File: src/rtl/ioports_host.sv
// Host master for the byte-serial I/O-port bus: one request word in, command/data bytes out, 32-bit read reassembly.
// Latency: command byte 1 cycle after accept; write done at 6+GAP_CYCLES, port reset at 2+GAP_CYCLES, read at 2+4*4+GAP_CYCLES with a next-cycle responder.
// Backpressure: req ignored (no queue) while busy; reads wait on enout edges, bounded by TIMEOUT_CYCLES only when IOHOST_TIMEOUT_EN is defined.
module ioports_host #(
    parameter int GAP_CYCLES     = 4,
    parameter int TIMEOUT_CYCLES = 255
) (
    input  logic        clk,
    input  logic        reset,
    input  logic        req,
    input  logic [1:0]  req_cmd,
    input  logic [3:0]  req_addr,
    input  logic [31:0] req_wdata,
    output logic        busy,
    output logic        done,
    output logic [31:0] rdata,
    output logic        timeout,
    output logic        load,
    output logic [7:0]  datain,
    output logic        ready,
    input  logic        enout,
    input  logic [7:0]  dataout
);

    typedef enum logic [3:0] {
        S_IDLE, S_CMD, S_W3, S_W2, S_W1, S_W0, S_RHI, S_RLO, S_GAP, S_FIN
    } state_t;

    // With a zero gap every path that would enter GAP goes straight to FIN.
    localparam state_t     S_POST   = (GAP_CYCLES == 0) ? S_FIN : S_GAP;
    localparam logic [7:0] GAP_LOAD = (GAP_CYCLES == 0) ? 8'd0 : 8'(GAP_CYCLES - 1);

    state_t      state_q, state_d;
    logic [1:0]  cmd_q, cmd_d;
    logic [31:0] wdata_q, wdata_d;
    logic [31:0] sh_q, sh_d;
    logic [2:0]  bcnt_q, bcnt_d;
    logic [7:0]  gap_q, gap_d;
    logic        busy_q, busy_d;
    logic        done_q, done_d;
    logic        load_q, load_d;
    logic        ready_q, ready_d;
    logic [7:0]  datain_q, datain_d;
    logic [31:0] rdata_q, rdata_d;
    logic [2:0]  code;

`ifdef IOHOST_TIMEOUT_EN
    localparam logic [15:0] TMO_LOAD = 16'(TIMEOUT_CYCLES - 1);
    logic [15:0] tmo_q, tmo_d;
    logic        tflag_q, tflag_d;
    logic        timeout_q, timeout_d;
`endif

    always_comb begin
        state_d  = state_q;
        cmd_d    = cmd_q;
        wdata_d  = wdata_q;
        sh_d     = sh_q;
        bcnt_d   = bcnt_q;
        gap_d    = gap_q;
        datain_d = datain_q;
        code     = {1'b0, req_cmd} + 3'd1;
`ifdef IOHOST_TIMEOUT_EN
        tmo_d    = TMO_LOAD;
        tflag_d  = tflag_q;
`endif

        case (state_q)
            S_IDLE: begin
                if (req) begin
                    if (req_cmd == 2'b11) begin
                        state_d = S_FIN;
                    end else begin
                        state_d  = S_CMD;
                        cmd_d    = req_cmd;
                        wdata_d  = req_wdata;
                        sh_d     = 32'd0;
                        bcnt_d   = 3'd0;
                        datain_d = {1'b0, code, req_addr};
`ifdef IOHOST_TIMEOUT_EN
                        tflag_d  = 1'b0;
`endif
                    end
                end
            end
            S_CMD: begin
                case (cmd_q)
                    2'b01: begin
                        state_d  = S_W3;
                        datain_d = wdata_q[31:24];
                    end
                    2'b10: state_d = S_RHI;
                    default: begin
                        state_d = S_POST;
                        gap_d   = GAP_LOAD;
                    end
                endcase
            end
            S_W3: begin
                state_d  = S_W2;
                datain_d = wdata_q[23:16];
            end
            S_W2: begin
                state_d  = S_W1;
                datain_d = wdata_q[15:8];
            end
            S_W1: begin
                state_d  = S_W0;
                datain_d = wdata_q[7:0];
            end
            S_W0: begin
                state_d = S_POST;
                gap_d   = GAP_LOAD;
            end
            S_RHI: begin
                if (enout) begin
                    state_d = S_RLO;
                    sh_d    = {sh_q[23:0], dataout};
                    bcnt_d  = bcnt_q + 3'd1;
                end
            end
            S_RLO: begin
                if (!enout) begin
                    if (bcnt_q == 3'd4) begin
                        state_d = S_POST;
                        gap_d   = GAP_LOAD;
                    end else begin
                        state_d = S_RHI;
                    end
                end
            end
            S_GAP: begin
                if (gap_q == 8'd0) state_d = S_FIN;
                else               gap_d   = gap_q - 8'd1;
            end
            S_FIN:   state_d = S_IDLE;
            default: state_d = S_IDLE;
        endcase

`ifdef IOHOST_TIMEOUT_EN
        // The counter only runs while parked in a read handshake state; any transition reloads it.
        if ((state_q == S_RHI || state_q == S_RLO) && state_d == state_q) begin
            if (tmo_q == 16'd0) begin
                state_d = S_POST;
                gap_d   = GAP_LOAD;
                tflag_d = 1'b1;
            end else begin
                tmo_d = tmo_q - 16'd1;
            end
        end
`endif

        // Outputs are registered from the next state so they line up with the state they describe.
        load_d  = (state_d inside {S_CMD, S_W3, S_W2, S_W1, S_W0});
        ready_d = (state_d == S_RHI);
        done_d  = (state_d == S_FIN);
        busy_d  = !(state_d == S_IDLE || state_d == S_FIN);
        rdata_d = rdata_q;
        if (state_d == S_FIN && state_q != S_IDLE && cmd_q == 2'b10)
            rdata_d = sh_d;
`ifdef IOHOST_TIMEOUT_EN
        timeout_d = (state_d == S_FIN) && tflag_d;
`endif
    end

    always_ff @(posedge clk or posedge reset) begin
        if (reset) begin
            state_q  <= S_IDLE;
            cmd_q    <= 2'b00;
            wdata_q  <= 32'd0;
            sh_q     <= 32'd0;
            bcnt_q   <= 3'd0;
            gap_q    <= 8'd0;
            busy_q   <= 1'b0;
            done_q   <= 1'b0;
            load_q   <= 1'b0;
            ready_q  <= 1'b0;
            datain_q <= 8'd0;
            rdata_q  <= 32'd0;
        end else begin
            state_q  <= state_d;
            cmd_q    <= cmd_d;
            wdata_q  <= wdata_d;
            sh_q     <= sh_d;
            bcnt_q   <= bcnt_d;
            gap_q    <= gap_d;
            busy_q   <= busy_d;
            done_q   <= done_d;
            load_q   <= load_d;
            ready_q  <= ready_d;
            datain_q <= datain_d;
            rdata_q  <= rdata_d;
        end
    end

`ifdef IOHOST_TIMEOUT_EN
    always_ff @(posedge clk or posedge reset) begin
        if (reset) begin
            tmo_q     <= 16'd0;
            tflag_q   <= 1'b0;
            timeout_q <= 1'b0;
        end else begin
            tmo_q     <= tmo_d;
            tflag_q   <= tflag_d;
            timeout_q <= timeout_d;
        end
    end
    assign timeout = timeout_q;
`else
    assign timeout = 1'b0;
`endif

    assign busy   = busy_q;
    assign done   = done_q;
    assign load   = load_q;
    assign ready  = ready_q;
    assign datain = datain_q;
    assign rdata  = rdata_q;

endmodule

File: config.mk
export PLATFORM = ihp-sg13g2
export DESIGN_NAME = ioports_host
export DESIGN_NICKNAME = d
export VERILOG_FILES = /design/src/rtl/ioports_host.sv
export SDC_FILE = /design/constraint.sdc
export NUM_CORES = 1
export LEC_CHECK = 0
export ABC_AREA = 1
export CAP_MARGIN = 30
export CORE_ASPECT_RATIO = 0.9
export CORE_MARGIN = 17
export CORE_UTILIZATION = 45
export DETAILED_ROUTE_END_ITERATION = 8
export DONT_BUFFER_PORTS = 1
export GPL_TIMING_DRIVEN = 1
export PLACE_DENSITY = 0.72
export SLEW_MARGIN = 20
export SYNTH_ARGS = -nofsm -noshare
export SYNTH_HDL_FRONTEND = slang
export SYNTH_SLANG_ARGS = --single-unit
export TNS_END_PERCENT = 20
File: constraint.sdc
create_clock -name clk -period 4.2 [get_ports clk]
set_input_delay 0.63 -clock clk [delete_from_list [all_inputs] [get_ports clk]]
set_output_delay 0.63 -clock clk [all_outputs]
set_load 0.02 [all_outputs]
### Word level (Yosys, flattened, before mapping)

Index checks and enable logic that the tools add are counted.
Widths: inputs -> output; s select.

* register bits after elaboration: 125
* input port bits: 50
* output and inout bits: 45
* logic and storage cells: 85

* $add $sub $neg: 3
* eq/ne operators: 27
* multiplexer cells: 25
* bitwise operators: 1
* reductions and logical operators: 17

Operator list (count)
* $mux 32: 3
* $pmux 32 s2: 1
* $mux 8: 7
* $pmux 8 s5: 1
* $pmux 4 s9: 1
* $pmux 8 s4: 1
* $eq 4x3->1 const B: 7
* $mux 4: 6
* $eq 4x2->1 const B: 4
* $ne 2x2->1 const B: 8
* $reduce_bool 5->1: 2
* $mux 3: 3
* $eq 4x1->1 const B: 2
* $eq 4x4->1 const B: 2
* $logic_not 4->1: 2
* $logic_not 8->1: 1
* $pmux 4 s2: 1
* $reduce_and 4->1: 2
* $reduce_bool 4->1: 2
* $sub 8x1->8 const B: 1
* $pmux 3 s2: 1
* $reduce_and 5->1: 1
* $eq 2x2->1 const B: 2
* $add 2x1->3 const B: 1
* other kinds (10): 11

### Logic depth before layout (Yosys ltp)

Gate-level depths: netlist of run 1.

* depth in word-level cells: 7
* gate-level depth with buffers: 13
* gate-level depth less buffers: 11

### Least setup slack after synthesis of run 1

OpenSTA, ideal clock, no wires.

* kind: input-to-reg
* from: input req_cmd[1]
* to: register wdata_q[1]
* setup time: 122 ps
* data arrival time: 1303 ps
* data required time: 4078 ps
* slack: 2776 ps
* stages: 6
* path buffers: 2
* cells stage by stage: nand2_1 nand2_1 nor2_1 buf_2 buf_2 mux2_1

* word-level cells in the longest chain between the ends: 3

RTL lines
* start: declaration: line 11 `input logic [1:0] req_cmd,`
* $eq 2x2->1: line 71 `if (req_cmd == 2'b11) begin`
* $not 1->1 (no line)
* $reduce_and 3->1 (no line)
* end signal: assignment: line 183 `wdata_q <= wdata_d;`
* end: declaration: line 35 `logic [31:0] wdata_q, wdata_d;`

No other way between the ends.
A chain may end at the register's enable or synchronous reset.

### Worst setup path after layout of run 1

* from: register gap_q[0]
* to: register rdata_q[11], in the netlist rdata[11]

* word-level cells in the longest chain between the ends: 6

RTL lines
* start: declaration: line 38 `logic [7:0] gap_q, gap_d;`
* start signal: assignment: line 186 `gap_q <= gap_d;`
* $logic_not 8->1: line 133 `if (gap_q == 8'd0) state_d = S_FIN;`
* $mux 4: line 133
* $pmux 4 s9: line 68 `case (state_q)`
* $eq 4x4->1: line 159 `if (state_d == S_FIN && state_q != S_IDLE && cmd_q == 2'b10)`
* $logic_and 1x1->1 (2 in a row): line 159
* end signal: assignment: line 192 `rdata_q <= rdata_d;`
* end: declaration: line 44 `logic [31:0] rdata_q, rdata_d;`

No other way between the ends.

==> out/metrics.yaml, run 1 <==
cts_made_buffers: 49
viasPerCell: 6.11
reg2reg_to: "rdata[11]"
drv_slew: 0
ys_seq_area_share_pct: 59.4
crit_family: "simple AND/OR/NAND/NOR gates"
end_kind: "flop"
track_usage_pct: 7.31
rsz0062_at_grt: "false"
relSlewSlack_pct: 84.1
die_w_microns: 194
setup_ws_ns: 2.31
crit_chain: "nor2_2, nand3_1, nor2b_2, nand3_1, nor2b_2, buf_1, buf_1, buf_1, buf_1, nand3_1, nand2_2"
worst-endpoint-arrival_ns: 2.13
clock_path_buffers: 3
io_buffers: 0
cts_setup_buffers: 0
cts_tree: "built"
ys_top_cells_by_area: "dfrbpq_1 (59%), nand2_1 (12%), nand2_2 (6.7%)"
htreeDepth: 5
cts.sinks: 125
num-nets-final: 708
grt_max_degree: 17
area_growth_pct: 15.4
cpMostUsedCell: "buf_1"
violations: "fanout limit"
drc: 0
synth.avg_cell_area_sq_um: 17.7
syn_inst: 581
wl_mm: 18.2
cpPeakStageDelay_ns: 0.21
r2r_cells: 11
routedWlPerCell_microns: 27.7
start_kind: "flop"
tightest_slew_ns: 0.400
setup_viol: 0
syn_area_sq_um: 10300
rows: 37
dieArea_sq_um: 34400
run_status: "finished, violations left"
min_path_type: "flop to flop"
peakVddDrop_mv: 4.87
antenna_found_initial: 0
ctsHoldBuffers: 0
crit_type: "flop to flop"
place_ws_ns: 2.14
synth_ff_type: "dfrbpq_1"
final_cell_area_sq_um: 11900
synth_nets: 631
path_buf_inv: 4
holdPathStages: 2
dr.pass1.iters: 4
synth_cell_types: 25
start_util_pct: 46.4
worstHoldStart: "gap_q[7]"
layout-drive-gt1-share_pct: 17.9
power.density_cell_area_nw_per_um2: 391
place_area_sq_um: 10400
grt_pass1_vias: 4291
ff2ff_setup_slack_ns: 2.31
max_freq_mhz: 530
vias: 4029
critical_path_peak_fanout: 8
place.gp.congestion: 0.504
tap_cells: 0
finalHoldViolCount: 0
leakage_nw: 734
slowest_stage: "buf_1"
synth.top_cell.area_share_pct: 59.4
yosys_warnings: 1
root_buffer: "buf_8"
period_share_pct: 44.9
ctsResizeCount: 0
drt_iter0_drc: 257
fin_tns_setup_ns: 0
coreArea_sq_um: 22200
io_pins: 95
clkLatencyLatePin_ns: 0.36
grt_overflow: 0
fp.dieH_microns: 178
post-route-min-period_ns: 1.89
drv_cap: 0
clk_pin_slew_ns: 0.02
ant_nets: 0
min_to: "gap_q[7]"
grt_pass1_wl_mm: 28.6
synth_area_leader_cell: "dfrbpq_1"
worstPathRequired_ns: 4.44
synth_seq_cells: 125
skew_ns: 0.00779
insertedDiodeCount: 0
fanout_violations: 1
hpwl_mm: 13.9
reg2reg_from: "gap_q[0]"
[cell type report]
type / count / area [sq um]
clock buffer: 49 / 1500
clock inverter: 3 / 16.3
fill: 1192 / 10300
inverter: 30 / 165
multi-input combinational: 399 / 3700
sequential: 125 / 6120
tie: 1 / 7.26
timing repair buffer: 52 / 377
[worst min-delay path, delay by kind of cell, from the launching register on]
family,cells,cell delay [ns]
buffers and inverters,1,0.03
flip-flops,1,0.17
AO/OA/AOI/OAI,1,0.03
[cells in the mapped netlist, types with 5 or more instances]
| master | number |
|---|---|
| nand2_1 | 174 |
| dfrbpq_1 | 125 |
| nand3_1 | 41 |
| mux2_1 | 31 |
| o21ai_1 | 5 |
| nand2_2 | 63 |
| a22oi_1 | 12 |
| inv_1 | 29 |
| nor2_1 | 27 |
| nor2b_1 | 11 |
| a21oi_1 | 16 |
| buf_1 | 5 |
| buf_2 | 13 |
[power breakdown]
| group | switching [mW] | internal [mW] |
|---|---|---|
| Combinational | 0.408 | 0.312 |
| Sequential | 0.248 | 2.12 |
| Clock | 0.439 | 1.13 |
| Total | 1.09 | 3.56 |
[metrics by stage]
step | instances | total power [mW] | utilization, % | hold WS [ns]
3_3_place_gp | 607 | 3.06 | 46.7 | 0.256
2_1_floorplan | 581 | 2.91 | - | 0.246
5_1_grt | 659 | 4.85 | 53.5 | 0.286
4_1_cts | 659 | 4.68 | 53.5 | 0.267
6_report | 659 | 4.65 | 53.5 | 0.265
3_5_place_dp | 607 | 3.09 | 46.7 | 0.259
[placed cells by master, fill, tap and decap left out]
cell type  netlist  final
buf_1            5     52
nand3_1         41     41
o21ai_1          5      5
inv_2            1      1
nand2_2         63     63
nor2b_2          2      2
tielo            1      1
buf_8            4     33
nor2b_1         11     11
and2_1           2      2
a21oi_1         16     16
inv_1           29     32
nand4_1          4      4
nor2_1          27     27
mux2_1          31     31
nor3_2           1      1
nand2b_1         4      4
xor2_1           1      1
nand2_1        174    174
nor2_2           2      2
buf_16           0     16
dfrbpq_1       125    125
a22oi_1         12     12
nor3_1           3      3
[worst max path at each step]
| stage | from | to | slack (ns) | cells past startpoint |
|---|---|---|---|---|
| 2_1_floorplan | reset | bcnt_q[0] | 1.22 | 1 |
| 4_1_cts | gap_q[0] | rdata[17] | 2.32 | 11 |
| 3_3_place_gp | req_cmd[1] | rdata[8] | 2.23 | 11 |
| 3_5_place_dp | req_cmd[1] | rdata[3] | 2.14 | 11 |
| 5_1_grt | gap_q[1] | rdata[19] | 2.15 | 11 |
| 6_report | gap_q[0] | rdata[11] | 2.31 | 11 |
[flip-flops by register name, summed over array words and instances (netlist names)]
name	cells
rdata	32
sh_q	32
busy	1
gap_q	8
state_q	4
wdata_q	32
cmd_q	2
datain	8
load	1
done	1
ready	1
bcnt_q	3
[cells by family after synthesis]
group / after synthesis / share of synthesized area [%]
other cells: 1 / 0.0704
flops: 125 / 59.4
xor+xnor: 1 / 0.141
simple gates: 334 / 27.2
compound gates: 33 / 3.11
mux: 31 / 5.46
buf+inv: 56 / 4.58
[routing by layer]
layer / track usage, % / wire (microns) / vias to the layer above
Metal5: 0 / 0 / -
Metal4: 0 / 577 / 0
Metal3: 11.5 / 7890 / 87
Metal2: 18.5 / 9760 / 1830
Metal1: - / - / 2112
Note: power is estimated with default switching activity, not from simulation.
==> run 2: changes to the inputs <==
--- a/config.mk
+++ b/config.mk
@@ -13,7 +13,7 @@
 export DETAILED_ROUTE_END_ITERATION = 8
 export DONT_BUFFER_PORTS = 1
 export GPL_TIMING_DRIVEN = 1
-export PLACE_DENSITY = 0.72
+export PLACE_DENSITY = 0.75
 export SLEW_MARGIN = 20
 export SYNTH_ARGS = -nofsm -noshare
 export SYNTH_HDL_FRONTEND = slang
==> constraint.sdc (replaced) <==
create_clock -name clk -period 1.7 [get_ports clk]
set_input_delay 0.255 -clock clk [delete_from_list [all_inputs] [get_ports clk]]
set_output_delay 0.255 -clock clk [all_outputs]
set_load 0.02 [all_outputs]
==> out/metrics.yaml, run 2 (synthesized netlist as in run 1, its figures left out) <==
layout-drive-gt1-share_pct: 18.6
tap_cells: 0
grt_pass1_vias: 4322
fin_hold_ws_ns: 0.0271
start_kind: "flop"
drc: 0
slowest_stage: "dfrbpq_1"
period_share_pct: 90.1
routedWlPerCell_microns: 28.2
hpwl_mm: 14.0
vias: 4230
setup_ws_ns: 0.168
coreArea_sq_um: 22200
crit_path_start: "gap_q[0]"
end_kind: "flop"
die_w_microns: 194
run_status: "finished, violations left"
ant_nets: 0
dr.pass1.iters: 4
clock_path_buffers: 3
clkLatencyLatePin_ns: 0.36
worstHoldStart: "req_wdata[8]"
min_to: "wdata_q[8]"
final_common_cell: "nand2_1"
fp.dieH_microns: 178
viasPerCell: 6.20
leakage_nw: 730
final_cell_area_sq_um: 12200
drv_slew: 0
insertedDiodeCount: 0
worstPathRequired_ns: 1.93
r2r_cells: 9
metal2Wirelength_mm: 10.5
tightest_slew_ns: 0.314
worst-endpoint-arrival_ns: 1.76
path_buf_inv: 2
fin_tns_setup_ns: 0
num-nets-final: 731
violations: "fanout limit"
fillCellCount: 1118
grt_overflow: 0
peakVddDrop_mv: 11.9
clk_pin_slew_ns: 0.02
fanout_violations: 1
finalHoldViolCount: 0
skew_ns: 0.00919
cts_setup_buffers: 0
rsz0062_at_grt: "false"
rows: 37
io_buffers: 0
cts.sinks: 125
grt_pass1_wl_mm: 29.0
layout_common_cells: "nand2_1 (174), dfrbpq_1 (125), nand2_2 (63)"
drt_iter0_drc: 246
relSlewSlack_pct: 87.5
place_ws_ns: 0.212
power.density_cell_area_nw_per_um2: 946
io_pins: 95
critical_path_peak_fanout: 8
reg2reg_from: "gap_q[0]"
min_path_type: "input port to flop"
grt_util_metal2_pct: 19.0
cts_made_buffers: 49
place.gp.congestion: 0.482
ff2ff_setup_slack_ns: 0.17
cpMostUsedCell: "nand3_1"
area_growth_pct: 18.8
dieArea_sq_um: 34400
antenna_found_initial: 0
drv_cap: 0
max_freq_mhz: 653
grt-busiest-layer: "Metal2"
setup_viol: 0
holdPathStages: 1
cpPeakStageDelay_ns: 0.20
finish.utilization_pct: 55.1
track_usage_pct: 7.38
htreeDepth: 5
root_buffer: "buf_8"
dr_wl_metal4_microns: 979
post-route-min-period_ns: 1.53
crit_chain: "nor2_2, nand3_1, nor2b_2, nand3_1, nor2b_2, buf_1, buf_1, nand3_1, nand2_1"
cts_tree: "built"
grt_use_metal4_pct: 0.116
crit_type: "flop to flop"
grt_max_degree: 17
wl_mm: 19.2
wl_metal3_mm: 7.74
crit_family: "simple AND/OR/NAND/NOR gates"
place_area_sq_um: 10400
reg2reg_to: "rdata[30]"
globalRoutemetal3Util_pct: 11.2
start_util_pct: 46.4
run 2: cell types whose count changed in the layout (fill, tap and decap cells not counted):
cell and change:
buf_1 -2, dlygate4sd3_1 +17, inv_2 +1, inv_1 -1
buf_2 +7, buf_4 +1
run 2: worst reg2reg max path, stage delays in order, from the launching register on:
cell and delay (ns):
dfrbpq_1 0.20, nor2_2 0.09, nand3_1 0.16, nor2b_2 0.11
nand3_1 0.16, nor2b_2 0.09, buf_1 0.18, buf_1 0.19
nand3_1 0.15, nand2_1 0.08
run 2: repair_timing:
| action | in CTS | in global routing |
|---|---|---|
| hold endpoints to repair | 4 | 13 |
| gates resized for setup | 0 | 0 |
| endpoints found under the setup margin | 0 | 0 |
| hold buffers | 4 | 13 |
run 2: how the worst max path moves through the flow:
stage | end | cells past startpoint
global placement | wdata_q[5] | 7
global route | wdata_q[8] | 7
CTS | rdata[30] | 9
finish | rdata[30] | 9
detailed placement | wdata_q[11] | 7
floorplan | bcnt_q[0] | 1
run 2: where the power goes:
| group | internal [mW] | switching (mW) | total (mW) |
|---|---|---|---|
| Sequential | 5.23 | 0.613 | 5.84 |
| Clock | 2.79 | 1.10 | 3.89 |
| Combinational | 0.802 | 1.04 | 1.85 |
run 2: per-stage QoR:
step,power [mW],cells
floorplan,7.16,581
global placement,7.57,613
detailed placement,7.64,613
CTS,11.6,669
global route,12.1,682
finish,11.6,682
run 2: final cells by class:
cell class | instances | area [sq um] | share of cell area, %
sequential | 125 | 6120 | 50.0
multi-input combinational | 399 | 3700 | 30.3
clock buffer | 49 | 1500 | 12.3
timing repair buffer | 75 | 719 | 5.87
inverter | 30 | 167 | 1.36
clock inverter | 3 | 16.3 | 0.133
tie | 1 | 7.26 | 0.0593
run 2: layer usage:
| layer | share of wire [%] | vias to the layer above |
|---|---|---|
| Metal2 | 54 | 1946 |
| Metal5 | 0.28 | - |
| Metal1 | - | 2172 |
| Metal3 | 40 | 107 |
| Metal4 | 5.1 | 5 |
==> run 3: changes to the inputs <==
--- a/config.mk
+++ b/config.mk
@@ -9,11 +9,11 @@
 export CAP_MARGIN = 30
 export CORE_ASPECT_RATIO = 0.9
 export CORE_MARGIN = 17
-export CORE_UTILIZATION = 45
+export CORE_UTILIZATION = 30
 export DETAILED_ROUTE_END_ITERATION = 8
 export DONT_BUFFER_PORTS = 1
 export GPL_TIMING_DRIVEN = 1
-export PLACE_DENSITY = 0.75
+export PLACE_DENSITY = 0.57
 export SLEW_MARGIN = 20
 export SYNTH_ARGS = -nofsm -noshare
 export SYNTH_HDL_FRONTEND = slang
==> out/metrics.yaml, run 3 (synthesized netlist as in run 1, its figures left out) <==
finalHoldViolCount: 0
crit_path_start: "state_q[2]"
routedWlPerCell_microns: 28.6
drv_cap: 0
start_kind: "flop"
leakage_nw: 1430
crit_chain: "nor2_2, nand2_1, nor2_1, buf_1, buf_1, mux2_1"
drc: 0
r2r_cells: 6
cts_made_buffers: 49
tap_cells: 0
place.gp.congestion: 0.485
rows: 46
power.density_cell_area_nw_per_um2: 932
layout_common_cells: "nand2_1 (174), dfrbpq_1 (125), nand2_2 (63)"
root_buffer: "buf_8"
wl_metal3_mm: 8.60
reg2reg_from: "state_q[2]"
skew_ns: 0.00578
fp.dieH_microns: 210
final_common_cell: "nand2_1"
antenna_found_initial: 0
cts_setup_buffers: 0
clock_path_buffers: 3
clk_pin_slew_ns: 0.02
fin_hold_ws_ns: 0.0230
grt_overflow: 0
drt_iter0_drc: 204
end_kind: "flop"
clkLatencyLatePin_ns: 0.36
holdPathStages: 2
dr_wl_metal4_microns: 395
hpwl_mm: 15.5
cp_num_cells: 6
critical_path_peak_fanout: 8
post-route-min-period_ns: 1.50
track_usage_pct: 5.65
fanout_violations: 1
max_freq_mhz: 669
ant_nets: 0
run_status: "finished, violations left"
period_share_pct: 88.0
min_path_type: "input port to flop"
rsz0062_at_grt: "false"
grt_max_degree: 17
io_buffers: 0
vias: 4198
wl_mm: 20.0
cts.sinks: 125
grt_pass1_vias: 4504
io_pins: 95
peakVddDrop_mv: 20.2
num-nets-final: 746
cpPeakStageDelay_ns: 0.25
metal2Wirelength_mm: 11.0
violations: "fanout limit"
dieArea_sq_um: 48100
crit_type: "flop to flop"
fin_tns_setup_ns: 0
insertedDiodeCount: 0
die_w_microns: 229
ff2ff_setup_slack_ns: 0.20
htreeDepth: 5
dr.pass1.iters: 4
path_buf_inv: 2
grt_pass1_wl_mm: 31.2
worstHoldStart: "dataout[1]"
drv_slew: 0
setup_viol: 0
worst-endpoint-arrival_ns: 1.74
relSlewSlack_pct: 84.3
coreArea_sq_um: 33900
area_growth_pct: 20.5
start_util_pct: 30.4
top_layer: "Metal4"
cpMostUsedCell: "buf_1"
cts_tree: "built"
viasPerCell: 6.02
slowest_stage: "buf_1"
worstPathRequired_ns: 1.94
crit_family: "simple AND/OR/NAND/NOR gates"
layout-drive-gt1-share_pct: 17.5
tightest_slew_ns: 0.394
[run 3: per-stage QoR]
| stage | power [mW] | instance area (sq um) | std cells | setup WS [ns] | utilization, % |
|---|---|---|---|---|---|
| floorplan | 7.16 | 10300 | 581 | 0.141 | - |
| global placement | 7.63 | 10500 | 619 | 0.204 | 30.9 |
| detailed placement | 7.71 | 10500 | 619 | 0.125 | 30.9 |
| CTS | 11.6 | 12200 | 685 | 0.112 | 36.1 |
| global route | 12.1 | 12400 | 697 | 0.0152 | 36.7 |
| finish | 11.6 | 12400 | 697 | 0.204 | 36.7 |
[run 3: report_power, final]
part	total [mW]	internal (mW)	switching [mW]
clock network	3.88	2.79	1.09
registers	5.86	5.23	0.636
logic	1.84	0.812	1.03
[run 3: final timing paths]
path	to
worst max register to register	wdata_q[28]
worst min-delay path	sh_q[1]
min in group asynchronous	wdata_q[3]
worst min register to register	gap_q[7]
max in group asynchronous	rdata[1]
worst max-delay path	wdata_q[28]
[run 3: routing by layer]
layer | track usage (%) | vias up
Metal2 | 14.2 | 1939
Metal3 | 8.84 | 61
Metal1 | - | 2198
Metal4 | 0.0621 | 0
Metal5 | 0 | -
[run 3: worst reg2reg max path, stage delays in order, from the launching register on]
cell      delay (ns)
dfrbpq_1        0.19
nor2_2          0.15
nand2_1         0.12
nor2_1          0.22
buf_1           0.23
buf_1           0.25
mux2_1          0.21
[run 3: what timing repair did]
| item | CTS | global route |
|---|---|---|
| endpoints found under the setup margin | 0 | 7 |
| hold buffers | 14 | 12 |
| resized for setup | 0 | 1 |
| hold endpoints to repair | 14 | 12 |
[run 3: area by class of cell]
| type | instances | area [sq um] |
|---|---|---|
| clock inverters | 3 | 16.3 |
| clock buffers | 49 | 1500 |
| tie cells | 1 | 7.26 |
| repair buffers | 90 | 900 |
| fillers | 2117 | 21500 |
| inverters | 30 | 167 |
| multi-input cells | 399 | 3700 |
| flip-flops and latches | 125 | 6120 |
